`src/rtl/draw_pkg.sv`:
```
// draw_pkg: shared screen defaults, draw modes and FSM encoding for the rectangle drawers
package draw_pkg;
  localparam int DEF_SCREEN_W = 160;
  localparam int DEF_SCREEN_H = 120;
  localparam logic MODE_FILL = 1'b0;
  localparam logic MODE_OUTLINE = 1'b1;
  typedef enum logic [1:0] {IDLE, RUN, DONE} state_t;
endpackage

```
`src/rtl/rect_scan_counter.sv`:
```
// rect_scan_counter: row-major cx/cy scan over a w x h box with advance enable and border/last flags
module rect_scan_counter #(
  parameter int SIZE_W = 5
) (
  input  logic              clk,
  input  logic              reset,
  input  logic              clr,
  input  logic              adv,
  input  logic [SIZE_W-1:0] w,
  input  logic [SIZE_W-1:0] h,
  output logic [SIZE_W-1:0] cx,
  output logic [SIZE_W-1:0] cy,
  output logic              row_end,
  output logic              last,
  output logic              border
);
  localparam logic [SIZE_W-1:0] ONE = {{(SIZE_W-1){1'b0}}, 1'b1};
  logic col_last;
  always_comb begin
    row_end = cx == w - ONE;
    col_last = cy == h - ONE;
    last = row_end && col_last;
    border = cx == '0 || row_end || cy == '0 || col_last;
  end
  always_ff @(posedge clk) begin
    if (reset || clr) begin
      cx <= '0;
      cy <= '0;
    end else if (adv) begin
      cx <= row_end ? '0 : cx + ONE;
      cy <= row_end ? cy + ONE : cy;
    end
  end
endmodule

```
`src/rtl/draw_rect_engine.sv`:
```
// draw_rect_engine: rectangle rasteriser with start/busy/done, backpressure, fill/outline and clipping
module draw_rect_engine
  import draw_pkg::*;
#(
  parameter int X_W = 8,
  parameter int Y_W = 7,
  parameter int SIZE_W = 5,
  parameter int COLOR_W = 3,
  parameter int SCREEN_W = DEF_SCREEN_W,
  parameter int SCREEN_H = DEF_SCREEN_H
) (
  input  logic               clk,
  input  logic               reset,
  input  logic               start,
  input  logic [X_W-1:0]     x_in,
  input  logic [Y_W-1:0]     y_in,
  input  logic [SIZE_W-1:0]  width,
  input  logic [SIZE_W-1:0]  height,
  input  logic [COLOR_W-1:0] c_in,
  input  logic               mode,
  input  logic               plot_ready,
  output logic [X_W-1:0]     x_out,
  output logic [Y_W-1:0]     y_out,
  output logic [COLOR_W-1:0] c_out,
  output logic               plot,
  output logic               busy,
  output logic               done
);
  localparam logic [X_W:0] XLIM = (X_W+1)'(SCREEN_W);
  localparam logic [Y_W:0] YLIM = (Y_W+1)'(SCREEN_H);
  localparam logic [X_W:0] X1 = {{X_W{1'b0}}, 1'b1};
  localparam logic [Y_W:0] Y1 = {{Y_W{1'b0}}, 1'b1};
  state_t state;
  logic [X_W:0] xs;
  logic [Y_W:0] ys;
  logic [X_W-1:0] x0;
  logic [Y_W-1:0] y0;
  logic [SIZE_W-1:0] rect_w, rect_h, cx, cy;
  logic md, row_end, last, border, vis, adv, load;
  // xs/ys carry the extra sum bit so a wrapped coordinate is seen as off-screen
  assign x_out = xs[X_W-1:0];
  assign y_out = ys[Y_W-1:0];
  always_comb begin
    vis = xs < XLIM && ys < YLIM;
    plot = state == RUN && vis && (md == MODE_FILL || border);
    adv = state == RUN && (!plot || plot_ready);
    load = state == IDLE && start && width != '0 && height != '0;
  end
  rect_scan_counter #(.SIZE_W(SIZE_W)) scan (
    .clk(clk),
    .reset(reset),
    .clr(load),
    .adv(adv),
    .w(rect_w),
    .h(rect_h),
    .cx(cx),
    .cy(cy),
    .row_end(row_end),
    .last(last),
    .border(border)
  );
  always_ff @(posedge clk) begin
    if (reset) begin
      state <= IDLE;
      xs <= '0;
      ys <= '0;
      c_out <= '0;
      x0 <= '0;
      y0 <= '0;
      rect_w <= '0;
      rect_h <= '0;
      md <= MODE_FILL;
      busy <= 1'b0;
      done <= 1'b0;
    end else begin
      case (state)
        IDLE: begin
          if (start) begin
            state <= load ? RUN : DONE;
            busy <= 1'b1;
            done <= !load;
          end
          if (load) begin
            x0 <= x_in;
            y0 <= y_in;
            rect_w <= width;
            rect_h <= height;
            md <= mode;
            c_out <= c_in;
            xs <= {1'b0, x_in};
            ys <= {1'b0, y_in};
          end
        end
        RUN: begin
          if (adv && last) begin
            state <= DONE;
            done <= 1'b1;
          end else if (adv) begin
            xs <= row_end ? {1'b0, x0} : {1'b0, x0} + (X_W+1)'(cx) + X1;
            ys <= row_end ? {1'b0, y0} + (Y_W+1)'(cy) + Y1 : ys;
          end
        end
        default: begin
          state <= IDLE;
          busy <= 1'b0;
          done <= 1'b0;
        end
      endcase
    end
  end
endmodule
```
`config.mk`:
```
export PLATFORM = asap7
export DESIGN_NAME = draw_rect_engine
export DESIGN_NICKNAME = d
export VERILOG_FILES = /design/src/rtl/draw_pkg.sv /design/src/rtl/rect_scan_counter.sv /design/src/rtl/draw_rect_engine.sv
export SDC_FILE = /design/constraint.sdc
export NUM_CORES = 1
export LEC_CHECK = 0
export ABC_AREA = 0
export BUFFER_PORTS_ARGS = -buffer_cell BUFx3_ASAP7_75t_R
export CAP_MARGIN = 20
export CORE_ASPECT_RATIO = 0.5
export CORE_MARGIN = 1
export CORE_UTILIZATION = 45
export CORNER = BC
export CTS_BUF_LIST = BUFx4_ASAP7_75t_R BUFx8_ASAP7_75t_R BUFx16f_ASAP7_75t_R
export DETAILED_ROUTE_END_ITERATION = 8
export PLACE_DENSITY_LB_ADDON = 0.15
export SLEW_MARGIN = 15
export SYNTH_ARGS = -nofsm -noshare
export SYNTH_HDL_FRONTEND = slang
export SYNTH_SLANG_ARGS = --single-unit
```
`constraint.sdc`:
```
# times in ps, capacitances in fF
create_clock -name clk -period 393 [get_ports clk]
set_clock_uncertainty 10 [all_clocks]
set_input_delay 39.3 -clock clk [delete_from_list [all_inputs] [get_ports clk]]
set_output_delay 39.3 -clock clk [all_outputs]
set_load 1 [all_outputs]
```
### Word level (Yosys, flattened, before mapping)

Cells that the tools add are included.

| word-level totals | value |
|---|---|
| register bits | 60 |
| input bits | 33 |
| output and inout port bits | 21 |
| word-level logic and storage cells | 83 |

| cells by class | value |
|---|---|
| $add $sub $neg | 8 |
| $lt $le $gt $ge | 2 |
| equality and inequality tests | 9 |
| muxes and demuxes | 20 |
| bitwise logic cells | 2 |
| reduce and logical (&&, ||, !) cells | 29 |

Operators by type and width:

| operator | count |
|---|---|
| 2-to-1 mux 9 bit | 4 |
| 2-to-1 mux 8 bit | 4 |
| case mux 9 bit (2 select lines) | 1 |
| case mux 8 bit (2 select lines) | 1 |
| adder 5 x 1 -> 5 bit (second input constant) | 2 |
| equality test 5 bit | 2 |
| logical NOT 5 bit | 2 |
| inequality test 2 bit (second input constant) | 5 |
| nonzero test 5 bit | 2 |
| subtractor 5 x 1 -> 5 bit (second input constant) | 2 |
| adder 8 x 5 -> 9 bit | 1 |
| adder 9 x 1 -> 9 bit (second input constant) | 1 |
| logical AND 1 bit | 9 |
| < comparator 9 x 8 -> 1 bit (second input constant) | 1 |
| adder 7 x 5 -> 8 bit | 1 |
| adder 8 x 1 -> 8 bit (second input constant) | 1 |
| < comparator 8 x 7 -> 1 bit (second input constant) | 1 |
| AND reduction 2 bit | 4 |
| logical OR 1 bit | 6 |
| 2-to-1 mux 2 bit | 3 |
| 2-to-1 mux 5 bit | 1 |
| AND reduction 5 bit | 1 |
| case mux 1 bit (2 select lines) | 2 |
| case mux 2 bit (2 select lines) | 1 |
| other kinds (8) | 12 |

### Depth between registers and ports, before layout

Gate-level depths: netlist of run 1.

| logic depth | value |
|---|---|
| depth in word-level cells | 13 |
| depth in mapped cells | 14 |
| depth with buffers taken out | 13 |

### By module

From an unflattened synthesis of run 1, not the netlist that was laid out.

| second synthesis, totals | value |
|---|---|
| cell total of the unflattened synthesis | 456 |
| area, all modules | 55.827 um^2 |

Modules (own cells, without submodules):

| module | times used | cells an instance | area an instance (um^2) |
|---|---|---|---|
| draw_rect_engine | 1 | 355 | 43.550 |
| rect_scan_counter | 1 | 101 | 12.276 |

### Worst setup path before layout of run 1

No wires, ideal clock.

| timing path | value |
|---|---|
| path kind | register to register |
| start | register scan.cy[0] |
| end | register ys[6] |
| library setup time | 10.1 ps |
| data arrival time | 263.7 ps |
| required time | 372.9 ps |
| setup slack | 109.2 ps |
| stages on the path, launching flop included | 15 |
| cell sequence | DFFHQNx1 BUFx2 NAND2x1 FAx1 INVx1 FAx1 INVx1 FAx1 INVx1 FAx1 OR3x1 AND3x1 AO21x1 OR2x2 OA211x2 |

| on the way | value |
|---|---|
| longest elaborated chain between the ends | 11 |

RTL lines:

| element | RTL line | text |
|---|---|---|
| start, declared | rect_scan_counter.sv:12 | `output logic [SIZE_W-1:0] cy,` |
| start signal, assigned | rect_scan_counter.sv:31 | `cy <= row_end ? cy + ONE : cy;` |
| parallel branches: the longest is 11 deep, another holds adder 7 x 5 -> 8 bit | n/a |  |
| end signal, assigned | draw_rect_engine.sv:91 | `ys <= {1'b0, y_in};` |
| end signal, assigned | draw_rect_engine.sv:100 | `ys <= row_end ? {1'b0, y0} + (Y_W+1)'(cy) + Y1 : ys;` |
| end, declared | draw_rect_engine.sv:35 | `logic [Y_W:0] ys;` |

Several ways; the timed one is not identified. The select of a mux whose other input is x is not followed.
A chain may end at the register's enable or synchronous reset.

### Final worst setup path of run 1

| timing path | value |
|---|---|
| start | register scan.cx[2] |
| end | register xs[3] |

| on the way | value |
|---|---|
| longest elaborated chain between the ends | 12 |

RTL lines:

| element | RTL line | text |
|---|---|---|
| start, declared | rect_scan_counter.sv:11 | `output logic [SIZE_W-1:0] cx,` |
| start signal, assigned | rect_scan_counter.sv:30 | `cx <= row_end ? '0 : cx + ONE;` |
| parallel branches: the longest is 12 deep, another holds adder 8 x 5 -> 9 bit | n/a |  |
| end signal, assigned | draw_rect_engine.sv:90 | `xs <= {1'b0, x_in};` |
| end signal, assigned | draw_rect_engine.sv:99 | `xs <= row_end ? {1'b0, x0} : {1'b0, x0} + (X_W+1)'(cx) + X1;` |
| end, declared | draw_rect_engine.sv:34 | `logic [X_W:0] xs;` |

Several ways; the timed one is not identified. The select of a mux whose other input is x is not followed.

==> impl_metrics.toml, run 1 <==
[synth]
synth_comb_area_leader = "compound AO/OA/AOI/OAI gates"
synth_compound_area_frac = 0.2404
synthArstFlopShare = 0
synth_xor_area_frac = 0.06494
syn_area_um2 = 50.52
synth-simple-area-share = 0.2052
yosys_register_bits = 59
syn_inst = 399
ys_seq_area_frac = 0.3405
yosys_warnings = 1
synth_nets = 440
syn_area_per_cell_um2 = 0.1266
synth-adder-area-share = 0.03232
synth_cell_types = 36
synthFlopType = "DFFHQNx1"

[clock_network]
cts_resized = 0
insertion_delay_ps = 46
cts_tree = "built"
numCtsBuffers = 9
clockRootBuffer = "BUFx4"
clk_path_buf_depth = 2
post-cts-setup-buffer-count = 0
path_clk_slew_ps = 16
htreeDepth = 3
cts_sinks = 59

[route]
wl_um = 968
m3_length_um = 450
route.vias.total = 3592
route.detailed.drc = 0
wl_m4_um = 77
wl_m2_um = 397
antenna_left = 0
highest_layer = "M5"
post_drt_via_cell_ratio = 7.331
drt_pass1_iterations = 3
drt_iter0_markers = 53
avgRoutedWirePerCell_um = 1.976

[floorplan]
die_h_um = 9.492
die_area_um2 = 161.2
rows = 27
initial_core_util = 0.4633
io_pins = 54
die_w_um = 16.98
core_um2 = 109.0

[flow_run]
cap_violations = 0

[layout]
layout-drive-gt1-share = 0.4106
final_net_count = 472
diodes = 0
nFillCells = 577
areaGrowthSynthToFinish_pct = 10.33

[sta]
finalCriticalPeriod_ps = 329.1
fin_hold_ws_ps = 2.366
slew_headroom = 0.5992
final-setup-viol-count = 0
setup_tns_ps = 0
drv_slew = 0
rsz0062_at_grt = "no"
worst_slew_pin_slew_ps = 128.3
hold_viol = 0
timing.final.crit_share = 0.8375
max_freq_mhz = 3038

[grt]
grt_pass1_vias = 3399
grt_max_degree = 42
grt_overflow = 0
grt_use_total = 0.07729
grt_pass1_wl_um = 1578

[setup_path]
cp-start-kind = "register"
crit_type = "register to register"
critPathMaxFanout = 18
worstPathRequired_ps = 420
worstPathArrival_ps = 356
end_kind = "register"

[power_and_ir_drop]
power_leakage_nw = 35.85
ir_drop_mv = 2.379
cellPowerDensity_nw_per_um2 = 11340

[worst_hold_path]
hp-class = "input pin to register"

[status]
status = "completed"

[place]
dpl.hpwl_um = 716.5
routabilityCongestion = 0.5401
numPortBuffers = 53
## placed cells by master, fill, tap and decap left out, types with 3 or more instances in the layout
| cell type | count |
|---|---|
| DFFHQNx1 | 59 |
| INVx1 | 57 |
| BUFx3 | 57 |
| OA211x2 | 45 |
| NAND2x1 | 36 |
| AO21x1 | 29 |
| AND2x2 | 21 |
| AND3x1 | 14 |
| BUFx4 | 12 |
| XNOR2x2 | 8 |
| AND4x1 | 8 |
| FAx1 | 8 |
| XOR2x2 | 7 |
| OR3x1 | 7 |
| AOI21x1 | 6 |
| OA31x2 | 5 |
| NOR2x1 | 5 |
| OA21x2 | 5 |
| OR2x2 | 4 |
| OAI21x1 | 4 |
| AO32x1 | 4 |
| OR5x1 | 4 |
| XNOR2x1 | 3 |
| OR4x1 | 3 |
| BUFx2 | 3 |
## synthesized netlist by cell type, types with 2 or more instances
master    number  area [um2]
OAI21x1        4      0.4666
OA211x2       45       5.249
AOI211x1       2      0.3499
DFFHQNx1      59       17.20
XOR2x1         2      0.3499
OR4x1          3      0.3062
AND2x2        21       1.837
AND4x1         8      0.8165
AND4x2         2      0.2333
AO32x1         4      0.4666
AND3x1        14       1.225
XNOR2x1        3      0.5249
OA21x2         5      0.5103
OR5x1          4      0.4666
FAx1           8       1.633
AOI21x1        6      0.6998
AO211x2        2      0.4666
XNOR2x2        8       1.283
BUFx6f         4      0.5832
BUFx2         35       2.552
NAND2x1       36       3.149
NOR3x1         2      0.3208
OR2x2          4      0.3499
NOR2x1         5      0.4374
AND5x1         2      0.2333
INVx1         57       2.493
OR3x1          7      0.6124
OA31x2         5       1.094
XOR2x2         7       1.123
AO21x1        29       2.537
## flip-flops by register name, indices dropped and copies added, names as in the netlist
register  flops
md            1
rect_h        5
rect_w        5
xs            9
c_out         3
done          1
state         1
x0            8
scan.cx       5
y0            7
ys            8
busy          1
scan.cy       5
## through the flow
| step | worst slack [ps] | cell area (um2) | power, W | instances | util |
|---|---|---|---|---|---|
| after floorplan | 109.2 | 50.52 | 0.0004384 | 399 | - |
| after global placement | 71.78 | 53.83 | 0.0004584 | 471 | 0.4936 |
| after detailed placement | 65.18 | 53.83 | 0.0004602 | 471 | 0.4936 |
| after CTS | 68.60 | 55.74 | 0.0006344 | 490 | 0.5112 |
| after global routing | 55.88 | 55.74 | 0.0006495 | 490 | 0.5112 |
| final | 63.87 | 55.74 | 0.0006319 | 490 | 0.5112 |
## worst max-delay path, cell delays in order (launching register included)
cell and delay [ps]:
DFFHQNx1 54, XNOR2x1 25, XOR2x1 18, AO32x1 33
AND4x1 53, AO221x1 75, OA31x2 43
## final cells by class
cell class / count / area, um2 / area share
clock inverter: 2 / 0.1166 / 0.002093
multi-input combinational: 243 / 27.43 / 0.4920
timing repair buffer: 61 / 5.351 / 0.09600
clock buffer: 14 / 1.575 / 0.02825
inverter: 57 / 2.493 / 0.04473
sequential: 59 / 17.20 / 0.3087
tap: 54 / 1.575 / 0.02825
## where the power goes
part           leakage (nW)  switching, W  internal [W]
sequential             9.56     0.0000184      0.000257
clock                  1.28     0.0000817     0.0000965
combinational          25.0     0.0000815     0.0000965
total                  35.8      0.000182      0.000450
## metal layers
| metal | up-vias | GRT usage |
|---|---|---|
| M7 | - | 0 |
| M6 | 0 | 0 |
| M5 | 0 | 0.02653 |
| M4 | 44 | 0.02717 |
| M3 | 179 | 0.1467 |
| M2 | 1985 | 0.1759 |
| M1 | 1384 | - |
## path summary, 6_finish.rpt
path / start / end / slack [ps] / cells past startpoint
setup reg to reg: scan.cx[2] / xs[3] / 64 / 6
setup / recovery: scan.cx[2] / xs[3] / 64 / 6
hold reg to reg: ys[0] / ys[0] / 31 / 1
hold / removal: y_in[2] / y0[2] / 2 / 2
## kinds of logic after synthesis
| family | after synthesis |
|---|---|
| DFF | 59 |
| xor gates and xnor gates | 20 |
| AOI/OAI and AO/OA | 104 |
| and+or+nand+nor | 111 |
| buffers and inverters | 97 |
| adders and majority gates | 8 |
## timing repair
item	CTS	global route
endpoints found under the setup margin	0	0
endpoints found under the hold margin	4	0
hold buffers	3	0
Power figures use the tool's default switching activity.
==> run 2, diff against run 1 <==
--- a/config.mk
+++ b/config.mk
@@ -5,7 +5,7 @@
 export SDC_FILE = /design/constraint.sdc
 export NUM_CORES = 1
 export LEC_CHECK = 0
-export ABC_AREA = 0
+export ABC_AREA = 1
 export BUFFER_PORTS_ARGS = -buffer_cell BUFx3_ASAP7_75t_R
 export CAP_MARGIN = 20
 export CORE_ASPECT_RATIO = 0.5
==> constraint.sdc (replaced) <==
# times in ps, capacitances in fF
create_clock -name clk -period 265 [get_ports clk]
set_clock_uncertainty 10 [all_clocks]
set_input_delay 26.5 -clock clk [delete_from_list [all_inputs] [get_ports clk]]
set_output_delay 26.5 -clock clk [all_outputs]
set_load 1 [all_outputs]
==> run 2 against run 1 <==
Effect of this change: the run now ends with negative setup slack unresolved; final area is 25% higher; cell count grew 32%; clock power is 52% higher; sequential power up 46%; register-to-register slack worse by 76 ps; die area increased by 7.6%; combinational power is 110% higher; critical path type unchanged; setup slack worse by 76 ps; maximum frequency is 19% higher; largest power group unchanged.
==> impl_metrics.toml, run 2 <==
[grt]
grt_pass1_vias = 3905
grt_pass1_wl_um = 1802
grt_max_degree = 32
grt_use_total = 0.08110
grt_overflow = 0

[sta]
layout_setup_ws_ps = -12.37
rsz0062_at_grt = "yes"
hold_viol = 0
timing.final.crit_share = 1.047
final-setup-viol-count = 17
worst_slew_pin_slew_ps = 71.40
slew_headroom = 0.7769
fin_hold_ws_ps = 1.660
setup_tns_ps = -78.98
max_freq_mhz = 3605
drv_slew = 0
finalCriticalPeriod_ps = 277.4

[layout]
instances_no_fill = 647
largest_register_ffs = 9
largest_register = "xs"
largest_registers = "xs (9), x0 (8), ys (8)"
diodes = 0
nFillCells = 646
final_net_count = 627
layout-drive-gt1-share = 0.4721
final_common_cell = "BUFx3"
final_util = 0.5910
areaGrowthSynthToFinish_pct = 26.47
final_cell_mix = "100 x BUFx3, 68 x INVx1, 57 x DFFHQNx1, 53 x BUFx2, 44 x OA21x2"

[synth]
yosys_register_bits = 59
synth_cell_types = 34
ys_seq_area_frac = 0.3121
yosysMostFrequentCell = "INVx1"
yosys_warnings = 1
synthArstFlopShare = 0
syn_inst = 449
syn_area_per_cell_um2 = 0.1228
synth_commonest_cells = "70 x INVx1, 59 x DFFHQNx1, 44 x OA21x2"
yosysTopAreaCell = "DFFHQNx1"
synth_nets = 490
synth_top_area_share = 0.3121
synth.area.top_cells = "DFFHQNx1 31%, OA21x2 8.1%, AOI21x1 7.0%"
synthFlopType = "DFFHQNx1"
syn_area_um2 = 55.13

[setup_path]
slowest_stage = "DFFHQNx1"
rr_worst_depth = 15
end_kind = "register"
worstPathBufferInverterCount = 5
r2r_slack_ps = -12
r2r_end = "xs[7]"
cp-start-kind = "register"
critPathMaxFanout = 3
crit_type = "register to register"
path_delay_family = "adder cells"
worstPathRequired_ps = 293
max_stage_delay_ps = 40
path_cells = "INVx1 -> FAx1 -> INVx1 -> FAx1 -> INVx1 -> FAx1 -> INVx1 -> FAx1 -> INVx1 -> AND3x2 -> NAND2x2 -> XNOR2x2 -> OAI21x1 -> NOR2x2 -> NOR2x2"
worstPathArrival_ps = 305
crit_top_cell = "INVx1"
rr_startpoint = "scan.cx[1]"
cp.depth = 15

[route]
route.vias.total = 4076
route.detailed.drc = 0
drt_pass1_iterations = 3
post_drt_via_cell_ratio = 6.300
wl_um = 1070
antenna_left = 0
drt_iter0_markers = 36
avgRoutedWirePerCell_um = 1.654

[floorplan]
core_um2 = 118.0
die_area_um2 = 173.4
io_pins = 54
die_h_um = 9.826
initial_core_util = 0.4673
rows = 28
die_w_um = 17.65

[power_and_ir_drop]
cellPowerDensity_nw_per_um2 = 15110
ir_drop_mv = 4.140
p_int_w = 0.0007139
power_frac_seq = 0.383
p_switching_w = 0.0003398
switching_share = 0.3224
p_clk_frac = 0.257
power_leakage_nw = 46.83
total_power_w = 0.001054
p_comb_frac = 0.360

[place]
numPortBuffers = 53
place_inst = 568
routabilityCongestion = 0.5539
dpl.hpwl_um = 800.1

[clock_network]
clockRootBuffer = "BUFx4"
cts_tree = "built"
htreeDepth = 3
numCtsBuffers = 9
clk_path_buf_depth = 2
cts_sinks = 59
insertion_delay_ps = 47
path_clk_slew_ps = 16

[flow_run]
cap_violations = 0

[worst_hold_path]
holdPathEnd = "done"
hp-class = "input pin to register"
hold_start = "start"
hold_path_depth = 4

[status]
violations = "negative setup slack"
status = "finished, violations left"
==> run 2: cell count changes after synthesis, moves of 6 or more <==
cell     before  now
AND2x2       21    9
AND4x1        8    1
AO21x1       29   23
AO22x1        0    6
AOI21x1       6   33
INVx1        57   70
NAND3x1       1    9
NOR2x1        5   27
NOR2x2        0    9
OA211x2      45    8
OA21x2        5   44
OAI21x1       4   19
OR3x1         7    1
==> run 2: power groups by stage <==
stage / logic [W] / clock network, W / registers (W)
final: 0.000380 / 0.000271 / 0.000403
after detailed placement: 0.000346 / 0 / 0.000415
after global routing: 0.000397 / 0.000285 / 0.000405
after global placement: 0.000345 / 0 / 0.000414
after floorplan: 0.000282 / 0 / 0.000410
after CTS: 0.000373 / 0.000274 / 0.000403
==> run 2: worst register-to-register path, delay by kind of cell, from the launching register on <==
family	cells	stage delay (ps)
AO/OA/AOI/OAI	1	13
XOR/XNOR	1	27
adder cells (fa/ha/maj)	4	69
buffers and inverters	5	59
flip-flops	1	40
AND/OR/NAND/NOR	4	53
==> run 2: per-layer routing <==
layer	global-route usage	routed length, um	vias up	share of wire
M5	0.02404	37	0	0.035
M1	-	-	1682	-
M6	0	0	0	0
M7	0	0	-	0
M3	0.1429	466	188	0.44
M2	0.2043	478	2169	0.45
M4	0.02720	88	37	0.082
==> run 2: what timing repair did <==
action / CTS / global route
hold buffers: 51 / 2
setup buffers: 5 / 5
endpoints found under the hold margin: 43 / 2
setup endpoints to repair: 16 / 20
pin swaps: 4 / 2
gates resized for setup: 7 / 2
==> run 2: stage by stage <==
step / area (um2) / setup slack [ps]
final: 69.72 / -12.37
after global routing: 69.72 / -21.03
after CTS: 68.95 / -11.49
after detailed placement: 62.85 / -16.11
after global placement: 62.85 / -13.53
after floorplan: 55.24 / -19.62
==> run 2: logic make-up (layout without fill, tap and decap cells) <==
kind of cell               after synthesis  count (layout)  share of synthesized area
AOI/OAI and AO/OA                      138             138                     0.2729
buffers and inverters                  115             257                     0.1246
and+or+nand+nor                        112             112                     0.2100
DFF                                     59              59                     0.3121
xor gates and xnor gates                17              17                    0.05078
adders and majority gates                8               8                    0.02962
==> run 2: final cells by class <==
class | count | area [um2] | area share
Inverter | 74 | 3.339 | 0.04789
Timing Repair Buffer | 167 | 14.62 | 0.2097
Sequential cell | 59 | 17.23 | 0.2472
Clock inverter | 4 | 0.2624 | 0.003764
Tap cell | 56 | 1.633 | 0.02342
Multi-Input combinational cell | 275 | 31.19 | 0.4473
Clock buffer | 12 | 1.443 | 0.02070
==> run 2: how the worst max path moves through the flow <==
| stage | from | endpoint | slack (ps) |
|---|---|---|---|
| after floorplan | scan.cx[1] | xs[7] | -20 |
| after global routing | scan.cx[1] | xs[7] | -21 |
| after CTS | scan.cx[1] | xs[7] | -11 |
| final | scan.cx[1] | xs[7] | -12 |
| after global placement | rect_w[0] | xs[0] | -14 |
| after detailed placement | rect_w[0] | xs[0] | -16 |
==> run 3, diff against run 2 <==
--- a/config.mk
+++ b/config.mk
@@ -19,3 +19,4 @@
 export SYNTH_ARGS = -nofsm -noshare
 export SYNTH_HDL_FRONTEND = slang
 export SYNTH_SLANG_ARGS = --single-unit
+export TNS_END_PERCENT = 1
==> run 3 against run 2 <==
Effect of this change: the run still ends with negative setup slack unresolved; non-clock buffer count down 2; cell count down 0.31%; die area unchanged; critical path type unchanged; utilization down 0.062 points; first-iteration DRC count up 42%; maximum frequency up 0.56%; clock power up 8.9%; global-route usage down 0.19 points; combinational power about the same; total power up 2.0%.
==> impl_metrics.toml, run 3 (synthesized netlist as in run 2, its figures left out) <==
[grt]
grt_use_total = 0.07920
grt_max_degree = 32
grt_pass1_wl_um = 1761
grt_pass1_vias = 3807
grt_overflow = 0

[route]
drt_iter0_markers = 51
drt_pass1_iterations = 2
antenna_left = 0
avgRoutedWirePerCell_um = 1.657
route.vias.total = 4068
post_drt_via_cell_ratio = 6.307
wl_um = 1069
route.detailed.drc = 0

[sta]
finalCriticalPeriod_ps = 275.8
slew_headroom = 0.7675
final-setup-viol-count = 12
timing.final.crit_share = 1.041
rsz0062_at_grt = "yes"
layout_setup_ws_ps = -10.83
max_freq_mhz = 3625
drv_slew = 0
hold_viol = 0
worst_slew_pin_slew_ps = 74.40
setup_tns_ps = -22.27

[status]
violations = "negative setup slack"
status = "finished, violations left"

[layout]
areaGrowthSynthToFinish_pct = 26.34
final_net_count = 625
final_common_cell = "BUFx3"
largest_registers = "xs (9), x0 (8), ys (8)"
largest_register_ffs = 9
largest_register = "xs"
diodes = 0
final_util = 0.5903
layout-drive-gt1-share = 0.4720
final_cell_mix = "99 x BUFx3, 66 x INVx1, 58 x DFFHQNx1, 54 x BUFx2, 44 x OA21x2"
fin_area_um2 = 69.65

[clock_network]
path_clk_slew_ps = 16
numCtsBuffers = 9
cts_sinks = 59
cts_tree = "built"
insertion_delay_ps = 47
clockRootBuffer = "BUFx4"
clk_path_buf_depth = 2
htreeDepth = 3

[setup_path]
worstPathRequired_ps = 294
critPathMaxFanout = 3
cp-start-kind = "register"
path_cells = "INVx1 -> FAx1 -> INVx1 -> FAx1 -> INVx1 -> FAx1 -> INVx1 -> FAx1 -> INVx1 -> AND3x2 -> NAND2x2 -> XNOR2x2 -> OAI21x1 -> NOR2x2 -> NOR2x2"
slowest_stage = "DFFHQNx1"
crit_top_cell = "INVx1"
worstPathArrival_ps = 304
max_stage_delay_ps = 40
end_kind = "register"
crit_type = "register to register"

[worst_hold_path]
hp-class = "input pin to register"

[power_and_ir_drop]
ir_drop_mv = 4.155
total_power_w = 0.001075
cellPowerDensity_nw_per_um2 = 15430
power_leakage_nw = 46.51

[place]
numPortBuffers = 53
postPlaceCellArea_um2 = 63.39
dpl.hpwl_um = 791
dpl_worst_slack_ps = -14.29
routabilityCongestion = 0.5543

[floorplan]
io_pins = 54
die_h_um = 9.826
rows = 28
initial_core_util = 0.4673
die_area_um2 = 173.4
core_um2 = 118.0
die_w_um = 17.65

[flow_run]
cap_violations = 0
## run 3: cell count changes in the layout (fill, tap and decap cells not counted), sizes merged
cell and delta:
INV -1, BUF -1
## run 3: worst paths after layout
check | startpoint | end | slack, ps | cells past startpoint
max | scan.cx[1] | xs[7] | -11 | 15
min reg2reg | xs[1] | xs[1] | 27 | 1
min | start | done | 1 | 4
max reg2reg | scan.cx[1] | xs[7] | -11 | 15
## run 3: through the flow
step / std cells / hold slack, ps
floorplan: 449 / 21.70
global placement: 573 / 26.05
detailed placement: 573 / 26.33
CTS: 642 / 0.01268
global route: 645 / 0.1605
finish: 645 / 0.9766
## run 3: routing by layer
metal	vias up	share of wire	GRT usage	wire [um]
M1	1680	-	-	-
M2	2154	0.45	0.2027	479
M3	197	0.43	0.1342	455
M4	37	0.092	0.02903	98
M5	0	0.033	0.02499	35
M6	0	0	0	0
M7	-	0	0	0
## run 3: what timing repair did
action,4_1_cts,5_1_grt
gates resized for setup,4,5
hold endpoints to repair,43,1
setup buffers,0,2
hold buffers,53,1
setup endpoints to repair,16,23
pin swaps,0,6
## run 3: area by class of cell
class | instances | area (um2)
clock inverter | 3 | 0.2041
fill | 665 | 48.33
tap | 56 | 1.633
clock buffer | 13 | 1.691
inverter | 74 | 3.368
multi-input combinational | 275 | 31.19
timing repair buffer | 165 | 14.35
sequential | 59 | 17.22
## run 3: report_power, final
group	switching, W	internal (W)	total (W)
clock network	0.000133	0.000162	0.000295
registers	0.0000193	0.000382	0.000401
logic	0.000187	0.000191	0.000378
total	0.000340	0.000735	0.00107
## run 3: worst max-delay path: cells and delay by family, from the launching register on
kind                       cells  cell delay (ps)
xor gates and xnor gates       1               26
AOI/OAI and AO/OA              1               13
DFF                            1               40
and+or+nand+nor                4               50
adders and majority gates      4               69
buffers and inverters          5               59
